File: config.mk
export PLATFORM = ihp-sg13g2
export DESIGN_NAME = fetch_stage
export DESIGN_NICKNAME = d
export VERILOG_FILES = /design/src/rtl/fetch_stage.sv
export SDC_FILE = /design/constraint.sdc
export NUM_CORES = 1
export LEC_CHECK = 0
export BUFFER_PORTS_ARGS = -buffer_cell sg13g2_buf_2
export CAP_MARGIN = 5
export CORE_UTILIZATION = 25
export DETAILED_ROUTE_END_ITERATION = 8
export SETUP_SLACK_MARGIN = 0.15
export SLEW_MARGIN = 20
export SYNTH_ARGS = -nofsm -noshare
export SYNTH_HDL_FRONTEND = slang
export SYNTH_SLANG_ARGS = --single-unit
File: constraint.sdc
create_clock -name clk -period 1.3 [get_ports clk]
set_input_delay 0.13 -clock clk [delete_from_list [all_inputs] [get_ports clk]]
set_output_delay 0.13 -clock clk [all_outputs]
set_load 0.01 [all_outputs]
File: src/rtl/fetch_stage.sv
// -----------------------------------------------------------------------------
// fetch_stage
//   Owns the architectural fetch PC. It sends PC+4 back to the PC select mux and
//   takes the selected next PC from it. It issues in-order instruction-memory
//   requests over a valid/ready handshake, buffers the responses together with
//   their PCs, and presents {pc, inst} to decode. A redirect flushes all
//   buffered work and arranges for responses that are still in flight to be
//   dropped as they arrive.
//
//   Optional feature macro: FETCH_MISALIGN_EN
//     defined   : a redirect to a non word-aligned target latches that target,
//                 suppresses memory requests, and, once in-flight responses
//                 have drained, presents one entry {pc=target, inst=NOP,
//                 misalign=1}. The stage then idles until the next redirect.
//     undefined : bits [1:0] of the redirect target are forced to zero and
//                 io_dec_misalign is constant 0.
//
// Ports
//   clk, reset          clock; asynchronous active-high reset
//   io_pc_redirect      a non-sequential next PC is selected this cycle
//   io_pc_next          next PC from the PC select mux
//   io_pc_pc4           current fetch PC + 4, returned to the mux
//   io_imem_req_*       fetch request (valid/ready, addr = current PC)
//   io_imem_resp_*      in-order response, latency >= 1, no backpressure
//   io_dec_*            decode entry (valid/ready, pc, inst, misalign marker)
// -----------------------------------------------------------------------------
module fetch_stage #(
  parameter logic [31:0] RESET_PC = 32'h0000_0200,
  parameter int unsigned QDEPTH   = 2
) (
  input  logic        clk,
  input  logic        reset,
  input  logic        io_pc_redirect,
  input  logic [31:0] io_pc_next,
  output logic [31:0] io_pc_pc4,
  output logic        io_imem_req_valid,
  input  logic        io_imem_req_ready,
  output logic [31:0] io_imem_req_addr,
  input  logic        io_imem_resp_valid,
  input  logic [31:0] io_imem_resp_data,
  output logic        io_dec_valid,
  input  logic        io_dec_ready,
  output logic [31:0] io_dec_pc,
  output logic [31:0] io_dec_inst,
  output logic        io_dec_misalign
);

  localparam int unsigned AW = $clog2(QDEPTH);
  localparam int unsigned CW = AW + 1;
  localparam int unsigned OW = CW + 1;
  localparam logic [OW-1:0] QDEPTH_OCC = OW'(QDEPTH);

  logic [31:0]   pc;

  // Tag FIFO: PCs of requests whose responses are still expected.
  logic [31:0]   tag_mem [QDEPTH];
  logic [AW-1:0] tag_wr;
  logic [AW-1:0] tag_rd;

  // Output queue towards decode.
  logic [31:0]   oq_pc   [QDEPTH];
  logic [31:0]   oq_inst [QDEPTH];
  logic [AW-1:0] oq_wr;
  logic [AW-1:0] oq_rd;
  logic [CW-1:0] oq_cnt;

  // outstanding counts every request not yet answered, including those whose
  // answers will be dropped; drop_cnt counts the ones that will be dropped.
  logic [CW-1:0] outstanding;
  logic [CW-1:0] drop_cnt;
  logic [OW-1:0] occ;

  logic          req_block;
  logic          mis_push;
  logic          req_fire;
  logic          resp_keep;
  logic          oq_push;
  logic          oq_pop;
  logic [31:0]   redirect_pc;
  logic [31:0]   push_pc;
  logic [31:0]   push_inst;

`ifdef FETCH_MISALIGN_EN
  typedef enum logic [1:0] {ST_RUN, ST_MIS_WAIT, ST_MIS_IDLE} state_t;
  state_t state;
  logic   oq_mis [QDEPTH];

  assign redirect_pc = io_pc_next;
  assign req_block   = (state != ST_RUN);
  // After a misaligned redirect no new requests are made, so once the dropped
  // responses have drained the queue is empty and the marker entry can go in.
  assign mis_push    = (state == ST_MIS_WAIT) && !io_pc_redirect &&
                       (outstanding == '0) && (drop_cnt == '0);

  always_ff @(posedge clk or posedge reset) begin
    if (reset) begin
      state <= ST_RUN;
    end else if (io_pc_redirect) begin
      state <= (io_pc_next[1:0] != 2'b00) ? ST_MIS_WAIT : ST_RUN;
    end else if (mis_push) begin
      state <= ST_MIS_IDLE;
    end
  end

  always_ff @(posedge clk) begin
    if (oq_push) oq_mis[oq_wr] <= mis_push;
  end

  assign io_dec_misalign = io_dec_valid && oq_mis[oq_rd];
`else
  assign redirect_pc     = io_pc_next & 32'hFFFF_FFFC;
  assign req_block       = 1'b0;
  assign mis_push        = 1'b0;
  assign io_dec_misalign = 1'b0;
`endif

  // Credit covers both in-flight requests and buffered entries, so a response
  // always finds room in the output queue even while decode stalls.
  assign occ               = OW'(outstanding) + OW'(oq_cnt);
  assign io_imem_req_valid = !reset && !io_pc_redirect && !req_block &&
                             (occ < QDEPTH_OCC) && (drop_cnt == '0);
  assign io_imem_req_addr  = pc;
  assign io_pc_pc4         = pc + 32'd4;

  assign req_fire  = io_imem_req_valid && io_imem_req_ready;
  assign resp_keep = io_imem_resp_valid && (drop_cnt == '0) && !io_pc_redirect;
  assign oq_push   = resp_keep || mis_push;
  assign oq_pop    = io_dec_valid && io_dec_ready && !io_pc_redirect;
  assign push_pc   = mis_push ? pc : tag_mem[tag_rd];
  assign push_inst = mis_push ? 32'h0000_0013 : io_imem_resp_data;

  assign io_dec_valid = (oq_cnt != '0);
  assign io_dec_pc    = io_dec_valid ? oq_pc[oq_rd]   : 32'h0;
  assign io_dec_inst  = io_dec_valid ? oq_inst[oq_rd] : 32'h0;

  // Control state: PC, pointers and counters.
  always_ff @(posedge clk or posedge reset) begin
    if (reset) begin
      pc          <= RESET_PC;
      tag_wr      <= '0;
      tag_rd      <= '0;
      oq_wr       <= '0;
      oq_rd       <= '0;
      oq_cnt      <= '0;
      outstanding <= '0;
      drop_cnt    <= '0;
    end else if (io_pc_redirect) begin
      // Everything still in flight becomes stale; a response arriving right
      // now is discarded here, so it is not counted again.
      pc          <= redirect_pc;
      tag_wr      <= '0;
      tag_rd      <= '0;
      oq_wr       <= '0;
      oq_rd       <= '0;
      oq_cnt      <= '0;
      outstanding <= outstanding - CW'(io_imem_resp_valid);
      drop_cnt    <= outstanding - CW'(io_imem_resp_valid);
    end else begin
      if (req_fire) begin
        pc     <= pc + 32'd4;
        tag_wr <= tag_wr + 1'b1;
      end
      outstanding <= outstanding + CW'(req_fire) - CW'(io_imem_resp_valid);
      if (io_imem_resp_valid) begin
        if (drop_cnt != '0) drop_cnt <= drop_cnt - 1'b1;
        else                tag_rd   <= tag_rd + 1'b1;
      end
      if (oq_push) oq_wr <= oq_wr + 1'b1;
      if (oq_pop)  oq_rd <= oq_rd + 1'b1;
      oq_cnt <= oq_cnt + CW'(oq_push) - CW'(oq_pop);
    end
  end

  // Storage: written on push only, never reset.
  always_ff @(posedge clk) begin
    if (req_fire) tag_mem[tag_wr] <= pc;
    if (oq_push) begin
      oq_pc[oq_wr]   <= push_pc;
      oq_inst[oq_wr] <= push_inst;
    end
  end

endmodule

==> results_dict.tcl <==
set metrics [dict create \
    status "complete, but fails checks" \
    violations "setup timing" \
    grt_first_pass_wirelength_um 70700 \
    r2r_setup_slack_ps -320 \
    drt_first_pass_iters 5 \
    drv_slew 0 \
    detail_route.iter0.violations 431 \
    synth.distinct_cells 30 \
    initial_core_util_pct 25.4 \
    critical_path_peak_fanout 5 \
    htreeDepth 2 \
    layout-drive-gt1-share_pct 29.8 \
    rows 74 \
    cts.sinks 224 \
    wl_metal4_um 1180 \
    critPathKind "flip-flop to flip-flop" \
    postPlaceCellArea_sq_um 24100 \
    grt_max_degree 9 \
    finClkSkew_ps 7.41 \
    worstReg2RegEnd "io_imem_req_addr[15]" \
    fillers 4925 \
    syn_area_per_cell_sq_um 18.1 \
    grt.overflow.total 0 \
    finalCritPeriodShare_pct 125 \
    critPathRequiredTime_ps 1440 \
    insertion_delay_ps 260 \
    hold_viol 0 \
    numCtsBuffers 33 \
    powerDensity_nw_per_um2 835 \
    min_from "io_pc_next[8]" \
    gp_congestion 0.550 \
    cts_tree "built" \
    ff2ff_path_depth 15 \
    worstHoldPathCells 3 \
    yosys.area.top_type "dfrbpq_1" \
    p_leak_nw 3390 \
    vias 9241 \
    dpl.hpwl_um 36400 \
    worst_slack_ps -324 \
    synth_area_leaders "dfrbpq_1 55%, mux2_1 11%, a21oi_1 5.7%, nand2_1 5.0%, nand2b_1 3.2%" \
    syn2layout_area_growth_pct 43.1 \
    syn_inst 1112 \
    n_tap_cell 0 \
    metal3WireLength_um 20800 \
    diodes 0 \
    ant_nets 0 \
    fmax_mhz 616 \
    coreArea_sq_um 79200 \
    crit_path_start_kind "flip-flop" \
    yosysSeqAreaShare_pct 54.6 \
    fin_crit_ps 1620 \
    cts_buffer_depth 3 \
    hp-class "input pin to flip-flop" \
    drv_fanout 0 \
    antenna_found_initial 0 \
    yosys.area.top_type_share_pct 54.6 \
    netlist_top_cells_count "224 x dfrbpq_1, 138 x nand2_1, 127 x a21oi_1, 122 x mux2_1, 75 x buf_1" \
    setup_tns_ps -6280 \
    dp.cells 1570 \
    grt_pass1_vias 9502 \
    wirelength_metal2_um 26400 \
    cts-root-buf "buf_16" \
    ios 201 \
    worst_pin_slew_ps 401 \
    final_nets 1769 \
    ir_drop_mv 15.5 \
    rsz0062_at_grt "true" \
    io_buffers 191 \
    design_area_sq_um 28800 \
    grt_usage_pct 6.05 \
    die_y_um 319 \
    vias_per_cell 5.45 \
    stdcell_count 1697 \
    synth.most_common_cell "dfrbpq_1" \
    setup_viol 41 \
    yosys_warnings 1 \
    drt-total-wl_um 48300 \
    holdWs_ps 42.3 \
    ys.flop_type "dfrbpq_1" \
    syn_area_sq_um 20100 \
    r2r_start "io_imem_req_addr[4]" \
    slew_headroom_pct 84.0 \
    die_w_um 319 \
    ys_ff_latch 224 \
    postCtsHoldBufs 0 \
    drc 0 \
    clkTransAtPathRegs_ps 30 \
    cp.arrival_ps 1760 \
    wl_per_cell_um 28.5 \
    endpoint_kind "flip-flop" \
    die-area_sq_um 101000 \
    maxCapViolations 0 \
    hold_end "io_imem_req_addr[8]" \
]
## where the power goes
group / internal (mW) / switching [mW] / total (mW)
combinational: 2.66 / 2.31 / 4.97
clock: 3.69 / 2.06 / 5.76
sequential: 12.5 / 0.777 / 13.3
## per-layer routing
layer / global-route usage, % / share of wire [%] / vias up
Metal1: - / - / 4890
Metal2: 15.0 / 55 / 4172
Metal3: 9.63 / 43 / 179
Metal4: 0.0755 / 2.4 / 0
Metal5: 0 / 0 / -
## sequential cells by signal, summed over array words and instances, names as in the netlist
register and flops:
tag_mem 60, io_imem_req_addr 30, oq_wr 1, oq_inst 64, tag_rd 1, oq_rd 1, outstanding 2, tag_wr 1
drop_cnt 2, oq_cnt 2, oq_pc 60
## timing repair
item | in CTS | in global routing
gates resized for setup | 235 | 85
gates cloned | 0 | 0
endpoints found under the hold margin | 0 | 0
setup buffers | 60 | 34
pin swaps | 43 | 30
endpoints found under the setup margin | 285 | 292
## worst max-delay path by stage
stage | depth (start not counted) | to | start | slack (ps)
floorplan | 9 | io_pc_pc4[27] | io_imem_req_addr[9] | 50
global placement | 8 | io_pc_pc4[29] | io_imem_req_addr[14] | -30
detailed placement | 8 | io_pc_pc4[31] | io_imem_req_addr[14] | -100
CTS | 8 | io_pc_pc4[31] | io_imem_req_addr[4] | -330
global route | 15 | io_imem_req_addr[15] | io_imem_req_addr[4] | -420
finish | 15 | io_imem_req_addr[15] | io_imem_req_addr[4] | -320
## layout make-up
| type | count | area [sq um] | area share [%] |
|---|---|---|---|
| sequential | 224 | 11000 | 38.3 |
| multi-input combinational | 760 | 8550 | 29.7 |
| timing repair buffer | 478 | 6250 | 21.7 |
| clock buffer | 33 | 1500 | 5.21 |
| tie | 191 | 1390 | 4.82 |
| inverter | 11 | 72.6 | 0.252 |
## placed cells by master, fill, tap and decap left out, types with 3 or more instances in the layout
cell	n
tielo	7
nor2b_1	42
dfrbpq_1	207
or4_1	5
mux2_1	122
a21oi_2	64
buf_16	60
nand2_1	122
xnor2_1	23
a22oi_1	12
buf_8	74
inv_1	10
o21ai_1	66
buf_1	132
a21oi_1	63
nand4_1	14
nor3_2	5
nor3_1	3
or3_1	6
nor2_2	16
buf_2	227
tiehi	184
nor2_1	46
xor2_1	20
buf_4	18
dfrbpq_2	17
and2_1	5
and3_1	4
nand2_2	16
nand3_1	23
nand2b_1	72
## worst max-delay path, stage by stage, from the launching register on
cell and delay, ps:
dfrbpq_2 190, nand3_1 140, buf_1 120, buf_8 90, nor4_2 110, buf_2 140, and2_2 130, buf_1 70
buf_1 70, buf_2 70, buf_2 70, buf_2 60, buf_1 60, buf_1 70, a22oi_1 60, nand2_1 40
## logic make-up after synthesis
logic type             share of synthesized area, %
other                                        0.0722
buffers and inverters                          5.30
flip-flops                                     54.6
AND/OR/NAND/NOR                                16.5
multiplexers                                   11.0
XOR/XNOR                                       3.11
AO/OA/AOI/OAI                                  9.43
## metrics by stage
| stage | setup slack (ps) | total power [mW] | util (%) |
|---|---|---|---|
| 2_1_floorplan | 50.1 | 16.0 | - |
| 6_report | -324 | 24.0 | 36.3 |
| 4_1_cts | -328 | 23.9 | 35.2 |
| 5_1_grt | -425 | 25.0 | 36.3 |
| 3_3_place_gp | -31.5 | 17.3 | 30.5 |
| 3_5_place_dp | -104 | 17.5 | 30.5 |
(Power assumes the default switching activity.)
